--- config.mk ---
export PLATFORM = asap7
export DESIGN_NAME = pmic_power_sequencer
export DESIGN_NICKNAME = d
export VERILOG_FILES = /design/src/rtl/pmic_pkg.sv /design/src/rtl/pmic_pg_sync.sv /design/src/rtl/pmic_power_sequencer.sv
export SDC_FILE = /design/constraint.sdc
export NUM_CORES = 1
export LEC_CHECK = 0
export ABC_CLOCK_PERIOD_IN_PS = 340
export BUFFER_PORTS_ARGS = -buffer_cell BUFx4_ASAP7_75t_R
export CAP_MARGIN = 10
export CORE_ASPECT_RATIO = 0.6
export CORE_MARGIN = 1.5
export CORE_UTILIZATION = 50
export CORNER = TC
export CTS_CLUSTER_DIAMETER = 50
export DETAILED_ROUTE_END_ITERATION = 8
export HOLD_SLACK_MARGIN = 3.0
export PLACE_DENSITY_LB_ADDON = 0.12
export SLEW_MARGIN = 20
export SYNTH_ARGS = -nofsm -noshare
export SYNTH_HDL_FRONTEND = slang
export SYNTH_SLANG_ARGS = --single-unit
--- constraint.sdc ---
# times in ps, capacitances in fF
create_clock -name clk -period 340 [get_ports clk]
set_input_delay 68 -clock clk [delete_from_list [all_inputs] [get_ports clk]]
set_output_delay 68 -clock clk [all_outputs]
set_load 1 [all_outputs]
--- src/rtl/pmic_pkg.sv ---
// Shared types and constants for the PMIC power sequencer.
package pmic_pkg;

  typedef enum logic [2:0] {
    IDLE,
    UP_WAIT,
    ON,
    DN_WAIT,
    FAULT
  } state_t;

  localparam logic [2:0] FC_NONE    = 3'd0;
  localparam logic [2:0] FC_PG0     = 3'd1;
  localparam logic [2:0] FC_PG1     = 3'd2;
  localparam logic [2:0] FC_PG2     = 3'd3;
  localparam logic [2:0] FC_PG3     = 3'd4;
  localparam logic [2:0] FC_PG_LOST = 3'd5;
  localparam logic [2:0] FC_WDOG    = 3'd6;

  localparam logic [4:0] SEL_PRE = 5'b00001;
  localparam logic [4:0] SEL_DN  = 5'b10000;

  // Enabled rails always form a contiguous low-order set, so dropping the
  // highest enabled rail is a plain right shift.
  function automatic logic [3:0] drop_top(input logic [3:0] rails);
    return rails >> 1;
  endfunction

endpackage

--- src/rtl/pmic_pg_sync.sv ---
// Multi-flop synchroniser for the four asynchronous power-good inputs.
module pmic_pg_sync
  import pmic_pkg::*;
#(
  parameter int unsigned STAGES = 2
) (
  input  logic       clk,
  input  logic       reset,
  input  logic [3:0] d,
  output logic [3:0] q
);

  localparam int unsigned N = (STAGES < 2) ? 2 : STAGES;

  logic [3:0] ff [N];

  // Shift the raw pg bits through N flops; the last stage is the usable value.
  always_ff @(posedge clk or posedge reset) begin
    if (reset) begin
      for (int unsigned i = 0; i < N; i++) ff[i] <= '0;
    end else begin
      ff[0] <= d;
      for (int unsigned i = 1; i < N; i++) ff[i] <= ff[i-1];
    end
  end

  assign q = ff[N-1];

endmodule

--- src/rtl/pmic_power_sequencer.sv ---
// PMIC power sequencer: brings up four rails in order through the shared
// timer, checks each rail's power-good, holds ON, powers down in reverse and
// latches a fault cause on any pg failure.
// Optional build macro PMIC_SEQ_WATCHDOG_EN adds a timer-done watchdog.
module pmic_power_sequencer
  import pmic_pkg::*;
#(
  parameter int unsigned PG_SYNC     = 2,
  parameter int unsigned WDOG_CYCLES = 64
) (
  input  logic       clk,
  input  logic       reset,
  input  logic       start,
  input  logic       stop,
  input  logic       clear_fault,
  input  logic [3:0] pg,
  output logic       timer_ld,
  output logic [4:0] timer_sel,
  input  logic [4:0] timer_T,
  output logic [3:0] rail_en,
  output logic       pwr_ok,
  output logic       busy,
  output logic       fault,
  output logic [2:0] fault_code
);

  state_t     state;
  logic [2:0] step;
  logic       abort;
  logic [3:0] pg_s;
  logic       done;
  logic       wd_expire;
  logic [1:0] chk_idx;

  pmic_pg_sync #(.STAGES(PG_SYNC)) u_pg_sync (
    .clk   (clk),
    .reset (reset),
    .d     (pg),
    .q     (pg_s)
  );

  assign done    = |(timer_T & timer_sel);
  assign chk_idx = 2'(step - 3'd1);

  assign pwr_ok = (state == ON);
  assign busy   = (state == UP_WAIT) || (state == DN_WAIT);
  assign fault  = (state == FAULT);

`ifdef PMIC_SEQ_WATCHDOG_EN
  localparam int unsigned WDW = $clog2(WDOG_CYCLES + 1);

  logic [WDW-1:0] wd_cnt;

  // Count cycles elapsed since the load edge; the load strobe itself marks
  // the first elapsed cycle, so expiry lands exactly WDOG_CYCLES after it.
  always_ff @(posedge clk or posedge reset) begin
    if (reset) begin
      wd_cnt <= '0;
    end else if (timer_ld) begin
      wd_cnt <= WDW'(1);
    end else if (busy && (wd_cnt != WDW'(WDOG_CYCLES))) begin
      wd_cnt <= wd_cnt + 1'b1;
    end
  end

  assign wd_expire = busy && !timer_ld && (wd_cnt == WDW'(WDOG_CYCLES - 1));
`else
  assign wd_expire = 1'b0;
`endif

  // Sequencing FSM with registered timer strobe, select, rail enables and code.
  always_ff @(posedge clk or posedge reset) begin
    if (reset) begin
      state      <= IDLE;
      step       <= '0;
      abort      <= 1'b0;
      timer_ld   <= 1'b0;
      timer_sel  <= '0;
      rail_en    <= '0;
      fault_code <= FC_NONE;
    end else begin
      timer_ld <= 1'b0;
      unique case (state)
        IDLE: begin
          if (start && !stop) begin
            timer_ld  <= 1'b1;
            timer_sel <= SEL_PRE;
            step      <= '0;
            abort     <= 1'b0;
            state     <= UP_WAIT;
          end
        end

        UP_WAIT: begin
          if (done) begin
            // An abort consumes the outstanding done first so the timer is
            // idle before the power-down walk starts.
            if (abort || stop) begin
              abort <= 1'b0;
              if (rail_en == '0) begin
                timer_sel <= '0;
                state     <= IDLE;
              end else begin
                rail_en   <= drop_top(rail_en);
                timer_ld  <= 1'b1;
                timer_sel <= SEL_DN;
                state     <= DN_WAIT;
              end
            end else if ((step != '0) && !pg_s[chk_idx]) begin
              rail_en    <= '0;
              timer_sel  <= '0;
              fault_code <= FC_PG0 + 3'(chk_idx);
              state      <= FAULT;
            end else if (step == 3'd4) begin
              timer_sel <= '0;
              state     <= ON;
            end else begin
              rail_en   <= {rail_en[2:0], 1'b1};
              timer_ld  <= 1'b1;
              timer_sel <= timer_sel << 1;
              step      <= step + 3'd1;
            end
          end else if (wd_expire) begin
            rail_en    <= '0;
            timer_sel  <= '0;
            abort      <= 1'b0;
            fault_code <= FC_WDOG;
            state      <= FAULT;
          end else if (stop) begin
            abort <= 1'b1;
          end
        end

        ON: begin
          if (pg_s != 4'hF) begin
            rail_en    <= '0;
            fault_code <= FC_PG_LOST;
            state      <= FAULT;
          end else if (stop) begin
            rail_en   <= drop_top(rail_en);
            timer_ld  <= 1'b1;
            timer_sel <= SEL_DN;
            state     <= DN_WAIT;
          end
        end

        DN_WAIT: begin
          if (done) begin
            if (rail_en == '0) begin
              timer_sel <= '0;
              state     <= IDLE;
            end else begin
              rail_en   <= drop_top(rail_en);
              timer_ld  <= 1'b1;
              timer_sel <= SEL_DN;
            end
          end else if (wd_expire) begin
            rail_en    <= '0;
            timer_sel  <= '0;
            fault_code <= FC_WDOG;
            state      <= FAULT;
          end
        end

        FAULT: begin
          if (clear_fault) begin
            fault_code <= FC_NONE;
            state      <= IDLE;
          end
        end

        default: state <= IDLE;
      endcase
    end
  end

endmodule

==> results of run 1 <==
-- where the power goes --
group	internal [mW]	total (mW)	switching [mW]
Combinational	0.189	0.370	0.181
Sequential	0.127	0.153	0.0263
Clock	0.0191	0.0479	0.0288
-- cells in the mapped netlist --
master	number
AOI21x1	4
NAND2x1	9
AND3x2	1
AND3x1	4
TIEHIx1	1
OR5x1	2
INVx1	30
OR3x1	8
NOR2x1	5
OA33x2	1
AO222x2	1
OR4x1	3
AO221x2	1
BUFx2	3
OA21x2	13
AO21x1	10
AO221x1	1
AO22x1	2
DFFASRHQNx1	28
OAI22x1	4
AOI211x1	2
NAND3x1	2
OA211x2	10
INVx2	3
AND2x2	6
BUFx6f	1
AND4x1	2
AO32x1	1
OR2x2	4
AND5x1	2
OAI21x1	5
-- per-stage QoR --
stage	util, %	setup WS [ps]
floorplan	-	23.9
global placement	64.6	17.6
detailed placement	64.6	10.3
CTS	65.7	0.508
global route	66.1	6.56
finish	66.1	13.4
-- registers in the layout, summed over array words and instances, names as in the netlist --
name,flops
timer_sel,5
rail_en,4
u_pg_sync.ff,4
u_pg_sync.q,4
fault_code,3
state,3
step,3
abort,1
timer_ld,1
-- worst max-delay path by stage --
stage / startpoint / to / slack (ps) / cells past startpoint
global placement: stop / rail_en[1]$_DFFE_PP0P_ / 18 / 7
detailed placement: stop / rail_en[1]$_DFFE_PP0P_ / 10 / 7
global route: state[1]$_DFFE_PP0P_ / fault / 7 / 4
floorplan: u_pg_sync.q[1]$_DFF_PP0_ / state[0]$_DFFE_PP0P_ / 24 / 7
finish: state[2]$_DFFE_PP0P_ / pwr_ok / 13 / 4
CTS: state[1]$_DFFE_PP0P_ / fault / 0.5 / 4
-- kinds of logic (layout without fill, tap and decap cells) --
| group | after synthesis | count (layout) | share of synthesized area (%) |
|---|---|---|---|
| AOI/OAI and AO/OA | 55 | 55 | 27.1 |
| and+or+nand+nor | 48 | 48 | 19.4 |
| buffers and inverters | 37 | 79 | 7.91 |
| DFF | 28 | 28 | 45.3 |
| other | 1 | 28 | 0.187 |
-- final cells by class --
cell class,count,share of cell area (%)
Multi-Input combinational cell,103,36.6
Tie cell,28,4.10
Inverter,33,4.98
Clock buffer,4,1.32
Sequential cell,28,35.6
Tap cell,38,3.71
Timing Repair Buffer,42,13.7
-- per-layer routing --
| metal | up-vias | wire [um] | track usage [%] |
|---|---|---|---|
| M1 | 700 | - | - |
| M2 | 1051 | 196 | 16.6 |
| M4 | 24 | 81 | 2.60 |
| M3 | 160 | 263 | 14.0 |
| M5 | 0 | 15 | 0.911 |
| M6 | 0 | 0 | 0 |
| M7 | - | 0 | 0 |
-- what timing repair did --
action                                 in CTS  in global routing
gates resized for setup                     0                  1
endpoints found under the hold margin       0                  0
gates cloned                                0                  0
setup endpoints to repair                   1                  2
hold buffers                                0                  0
setup buffers                               1                  2
==> reports/qor.yml, run 1 <==
logic_synthesis:
  syn_area_per_cell_sq_um: 0.139
  yosysUniqueCellTypes: 31
  yosysSeqAreaShare_pct: 45.3
  ys_top_cells_by_area: "DFFASRHQNx1 45%, OA21x2 5.7%, INVx1 5.6%, OA211x2 5.0%, AO21x1 3.7%"
  ys_seq_elements: 28
  yosysWarnings: 1
  synth_top_cell_by_area: "DFFASRHQNx1"
  syn_inst: 169
  yosysTopAreaCellShare_pct: 45.3
  netlist_area_sq_um: 23.4
power:
  finalPower_uw: 571
  ir_drop_v: 0.00482
  cellPowerDensity_nw_per_um2: 19100
  p_leak_nw: 21.3
placement:
  dp.cells: 269
  dpl-instance-area_sq_um: 29.2
  hpwl_um: 443
  gp_congestion: 0.577
  numPortBuffers: 29
setup_path:
  cp_slowest_stage_delay_ps: 80
  r2r-end: "rail_en[1]$_DFFE_PP0P_"
  crit_type: "reg -> out"
  worstPathArrival_ps: 259
  worstSetupEndpointType: "output port"
  crit_family: "flip-flops"
  critical_path_buf_inv_count: 3
  slowest_stage: "DFFASRHQNx1"
  start_kind: "flop"
  worstPathRequired_ps: 272
  cp_max_fo: 7
  r2r_cells: 6
  reg2reg_slack_ps: 15
  crit_path_frequent_cell: "INVx2"
  path_cells: "INVx2, OR3x2, INVx2, BUFx4"
  regToRegStartpoint: "state[1]$_DFFE_PP0P_"
routing:
  drc: 0
  wl_per_cell_um: 2.02
  drt_first_pass_iters: 4
  routed_via_density: 7.01
  drtAntennaViolNets: 0
  drt_wl_total_um: 557
  vias: 1935
  drtIter0Drc: 47
outcome:
  outcome: "complete, no violations"
global_routing:
  grt_pass1_wl_um: 869
  grt_use_total_pct: 6.99
  grt_max_degree: 16
  gr-total-overflow: 0
  grt_pass1_vias: 1762
worst_hold_path:
  holdPathEnd: "u_pg_sync.ff[5]$_DFF_PP0_"
  hp-start: "pg[1]"
  hold_path.class: "in -> reg"
  hold_depth: 1
finish:
  final_common_cell: "INVx1"
  nets: 253
  final_cell_mix: "30 x INVx1, 29 x BUFx4, 28 x DFFASRHQNx1, 28 x TIEHIx1"
  area_delta_synth_final_pct: 27.5
  seq_area_sq_um: 10.6
  num_antenna_cells: 0
  multi_input_area_sq_um: 10.9
  drive_above_1_share_pct: 36.6
  final_cells: 276
  nFillCells: 261
  final_cell_area_sq_um: 29.8
timing:
  fin_worst_skew_ps: 6.18
  min_period_ps: 327
  fin_setup_tns_ps: 0
  tightest_slew_ps: 134
  grt_setup_unrepaired: "false"
  setup_violations: 0
  finalHoldViolCount: 0
  drv_slew: 0
  finalCritPeriodShare_pct: 96.1
  fmax_mhz: 3060
  slew_headroom_pct: 58.0
  worst_hold_slack_ps: 14.8
clock_tree:
  clock-sinks: 28
  numCtsBuffers: 3
  cts.path.max_buffers: 2
  root_buffer: "BUFx2"
  cts_max_level: 1
  insertion_delay_ps: 53
  cts_tree: "done"
  clkTransAtPathRegs_ps: 48
floorplanning:
  core_area_sq_um: 45.2
  start_util_pct: 51.9
  std_cell_rows: 19
  die_area_sq_um: 98.2
  die_w_um: 11.8
  io_pins: 30
  die_y_um: 8.30
job:
  max-cap-violations: 0
Power figures use the tool's default switching activity.
==> run 2, diff against run 1 <==
CORE_UTILIZATION = 32   (was 50)
REMOVE_ABC_BUFFERS = 1   (was unset)
==> reports/qor.yml, run 2 (same netlist as run 1, synthesis figures left out) <==
outcome:
  outcome: "complete, no violations"
floorplanning:
  std_cell_rows: 24
  die_area_sq_um: 135
  start_util_pct: 32.8
  die_y_um: 9.63
  io_pins: 30
  die_w_um: 14.0
  core_area_sq_um: 71.4
finish:
  final_cell_mix: "32 x BUFx4, 30 x INVx1, 28 x DFFASRHQNx1, 28 x TIEHIx1, 14 x BUFx3"
  nets: 254
  largest_register_ffs: 5
  regMostFlops: "timer_sel"
  area_delta_synth_final_pct: 29.0
  final_common_cell: "BUFx4"
  num_antenna_cells: 0
  drive_above_1_share_pct: 36.4
  final_cell_area_sq_um: 30.2
  final_cells: 287
  fin_util_pct: 42.3
setup_path:
  cp_max_fo: 6
  endpoint: "pwr_ok"
  worstPathRequired_ps: 272
  crit_type: "reg -> out"
  critical_path_buf_inv_count: 3
  start_kind: "flop"
  cp-startpoint: "state[2]$_DFFE_PP0P_"
  crit_path_frequent_cell: "INVx2"
  reg2reg_slack_ps: 19
  r2r-end: "rail_en[2]$_DFFE_PP0P_"
  worstSetupEndpointType: "output port"
  path_cells: "INVx2, OR3x1, INVx2, BUFx4"
  slowest_stage: "DFFASRHQNx1"
  worstPathArrival_ps: 261
  cp.depth: 4
  regToRegStartpoint: "state[2]$_DFFE_PP0P_"
  crit_family: "flip-flops"
  cp_slowest_stage_delay_ps: 78
  r2r_cells: 6
timing:
  grt_setup_unrepaired: "false"
  drv_slew: 0
  fin_worst_skew_ps: 3.79
  min_period_ps: 329
  setup_violations: 0
  tightest_slew_ps: 101
  finalCritPeriodShare_pct: 96.8
  fin_setup_tns_ps: 0
  worst_hold_slack_ps: 14.1
  finalHoldViolCount: 0
  setup_ws_ps: 10.8
  slew_headroom_pct: 68.3
  fmax_mhz: 3040
clock_tree:
  clkTransAtPathRegs_ps: 31
  numCtsBuffers: 3
  cts_tree: "done"
  cts-resized-gates: 0
  post_cts.repair.setup_buffers: 0
  clock-sinks: 28
  root_buffer: "BUFx4"
  cts_max_level: 1
  cts.path.max_buffers: 2
  postCtsHoldBufs: 0
  insertion_delay_ps: 57
global_routing:
  grt_max_degree: 18
  busiest_layer: "M2"
  grt_use_m4_pct: 1.75
  m3_usage_pct: 7.43
  gr-total-overflow: 0
  grt_pass1_wl_um: 825
  use_m2_pct: 13.5
  grt_pass1_vias: 1608
  grt_use_total_pct: 4.84
routing:
  drc: 0
  drtAntennaViolNets: 0
  wl_per_cell_um: 1.84
  drtIter0Drc: 55
  routed_via_density: 6.55
  drt_first_pass_iters: 3
  drt_wl_total_um: 528
  vias: 1881
job:
  max-cap-violations: 0
placement:
  place_ws_ps: 10.4
  dp.cells: 281
  dpl-instance-area_sq_um: 29.6
  numPortBuffers: 29
  gp_congestion: 0.538
  hpwl_um: 421
power:
  ir_drop_v: 0.00675
  clockPowerShare_pct: 8.5
  cellPowerDensity_nw_per_um2: 18800
  p_leak_nw: 21.5
  switchingPower_uw: 233
  combPwrFrac_pct: 64.8
  p_int_uw: 335
  finalPower_uw: 567
  p_seq_share_pct: 26.7
  sw_frac_of_total_pct: 41.0
worst_hold_path:
  hold_path.class: "in -> reg"
-- run 2: cell count changes in the layout (fill, tap and decap cells not counted), sizes merged --
| cell | delta |
|---|---|
| INV | +1 |
-- run 2: power by group through the flow --
stage	clock (mW)	sequential, mW	combinational (mW)
3_5_place_dp	0	0.155	0.362
3_3_place_gp	0	0.155	0.364
5_1_grt	0.0515	0.154	0.386
2_1_floorplan	0	0.161	0.260
4_1_cts	0.0501	0.152	0.363
6_report	0.0483	0.151	0.368
-- run 2: final cells by class --
type / instances / area, sq um
well taps: 48 / 1.40
clock inverters: 1 / 0.0729
tie cells: 28 / 1.22
inverters: 33 / 1.49
repair buffers: 43 / 4.18
flip-flops and latches: 28 / 10.6
clock buffers: 3 / 0.306
multi-input cells: 103 / 10.9
fillers: 407 / 41.2
-- run 2: how the worst min path moves through the flow --
stage / end / cells past startpoint / startpoint / slack, ps
after floorplan: u_pg_sync.q[0]$_DFF_PP0_ / 1 / u_pg_sync.ff[4]$_DFF_PP0_ / 47
after global placement: u_pg_sync.q[0]$_DFF_PP0_ / 1 / u_pg_sync.ff[4]$_DFF_PP0_ / 47
after detailed placement: u_pg_sync.q[3]$_DFF_PP0_ / 1 / u_pg_sync.ff[7]$_DFF_PP0_ / 47
after CTS: u_pg_sync.ff[4]$_DFF_PP0_ / 1 / pg[0] / 13
after global routing: u_pg_sync.ff[6]$_DFF_PP0_ / 1 / pg[2] / 11
final: u_pg_sync.ff[4]$_DFF_PP0_ / 1 / pg[0] / 14
-- run 2: worst reg2reg max path: cells and delay by family (launching register included) --
family | cells | stage delay [ps]
AO/OA/AOI/OAI | 3 | 100
AND/OR/NAND/NOR | 2 | 98
flip-flops | 1 | 78
buffers and inverters | 1 | 29
-- run 2: metal layers --
metal | part of all wire [%] | wire [um] | up-vias
M7 | 0 | 0 | -
M2 | 51 | 269 | 1046
M4 | 7.6 | 40 | 17
M1 | - | - | 702
M6 | 0 | 0 | 0
M5 | 3.0 | 16 | 0
M3 | 38 | 202 | 116
==> run 3, diff against run 2 <==
BUFFER_PORTS_ARGS = -buffer_cell BUFx3_ASAP7_75t_R   (was -buffer_cell BUFx4_ASAP7_75t_R)
==> reports/qor.yml, run 3 (same netlist as run 1, synthesis figures left out) <==
routing:
  routed_via_density: 6.44
  drc: 0
  wl_per_cell_um: 1.82
  drt_wl_total_um: 526
  drtAntennaViolNets: 0
  drtIter0Drc: 92
  vias: 1861
  drt_first_pass_iters: 4
floorplanning:
  start_util_pct: 32.8
  die_y_um: 9.63
  io_pins: 30
  core_area_sq_um: 71.4
  die_area_sq_um: 135
  die_w_um: 14.0
  std_cell_rows: 24
finish:
  drive_above_1_share_pct: 36.9
  area_delta_synth_final_pct: 27.7
  num_antenna_cells: 0
  final_cell_area_sq_um: 29.9
  final_cell_mix: "42 x BUFx3, 30 x INVx1, 28 x DFFASRHQNx1, 28 x TIEHIx1, 13 x OA21x2"
  final_common_cell: "BUFx3"
  regMostFlops: "timer_sel"
  nets: 256
  fin_util_pct: 41.9
  largest_register_ffs: 5
  nFillCells: 380
timing:
  fin_worst_skew_ps: 4.41
  tightest_slew_ps: 85.5
  drv_slew: 0
  finalCritPeriodShare_pct: 95.1
  fmax_mhz: 3090
  min_period_ps: 323
  setup_ws_ps: 16.6
  slew_headroom_pct: 73.3
  finalHoldViolCount: 0
  fin_setup_tns_ps: 0
  setup_violations: 0
  grt_setup_unrepaired: "false"
setup_path:
  worstSetupEndpointType: "output port"
  crit_type: "reg -> out"
  cp-startpoint: "state[2]$_DFFE_PP0P_"
  worstPathRequired_ps: 272
  regToRegStartpoint: "state[2]$_DFFE_PP0P_"
  r2r_cells: 6
  worstPathArrival_ps: 255
  start_kind: "flop"
  cp_max_fo: 7
global_routing:
  grt_pass1_wl_um: 820
  grt_use_total_pct: 4.81
  grt_max_degree: 29
  gr-total-overflow: 0
  grt_pass1_vias: 1651
clock_tree:
  clkTransAtPathRegs_ps: 31
  numCtsBuffers: 3
  cts_max_level: 1
  cts.path.max_buffers: 2
  insertion_delay_ps: 57
  clock-sinks: 28
  root_buffer: "BUFx4"
  cts-resized-gates: 0
  cts_tree: "done"
power:
  p_leak_nw: 21.0
  ir_drop_v: 0.00715
  cellPowerDensity_nw_per_um2: 18700
job:
  max-cap-violations: 0
placement:
  gp_congestion: 0.528
  hpwl_um: 409
  dpl-instance-area_sq_um: 29.1
  numPortBuffers: 29
  place_ws_ps: 18.0
worst_hold_path:
  hp-start: "pg[3]"
  hold_depth: 1
  hold_path.class: "in -> reg"
outcome:
  outcome: "complete, no violations"
## run 3: through the flow
step / power, mW / hold slack (ps) / instances
final: 0.559 / 5.96 / 289
after global routing: 0.581 / 3.21 / 289
after CTS: 0.558 / 5.07 / 285
after detailed placement: 0.507 / 47.3 / 280
after global placement: 0.510 / 46.9 / 280
after floorplan: 0.421 / 46.6 / 192
## run 3: final cells by class
cell class | count | area (sq um) | area share (%)
flip-flops and latches | 28 | 10.6 | 35.5
inverters | 33 | 1.49 | 4.97
well taps | 48 | 1.40 | 4.68
repair buffers | 45 | 3.89 | 13.0
multi-input cells | 103 | 10.9 | 36.5
tie cells | 28 | 1.22 | 4.10
clock inverters | 1 | 0.0729 | 0.244
clock buffers | 3 | 0.306 | 1.02
## run 3: per-layer routing
| layer | vias to the layer above | wire length, um | GRT usage (%) | part of all wire [%] |
|---|---|---|---|---|
| M1 | 706 | - | - | - |
| M2 | 1032 | 244 | 12.7 | 46 |
| M3 | 102 | 215 | 7.80 | 41 |
| M4 | 21 | 48 | 1.78 | 9.1 |
| M5 | 0 | 17 | 1.26 | 3.2 |
| M6 | 0 | 0 | 0 | 0 |
| M7 | - | 0 | 0 | 0 |
## run 3: final timing paths
kind	slack [ps]	endpoint
worst max-delay path	17	pwr_ok
worst min-delay path	6	u_pg_sync.ff[7]$_DFF_PP0_
worst max register to register	20	rail_en[2]$_DFFE_PP0P_
worst min register to register	46	u_pg_sync.q[0]$_DFF_PP0_
max in group asynchronous	277	fault_code[0]$_DFFE_PP0P_
min in group asynchronous	38	timer_ld$_DFF_PP0_
## run 3: report_power, final
group	switching, mW	leakage, nW	internal [mW]
Sequential	0.0250	4.71	0.127
Combinational	0.175	15.8	0.182
Clock	0.0313	0.435	0.0175
Total	0.232	21.0	0.327
## run 3: what timing repair did
item,4_1_cts,5_1_grt
setup buffers,1,1
setup endpoints to repair,1,1
endpoints found under the hold margin,0,3
hold buffers,0,3
## run 3: critical path: stages, from the launching register on
cell and delay, ps:
DFFASRHQNx1 74, INVx2 20, OR3x1 52, INVx2 27, BUFx3 24
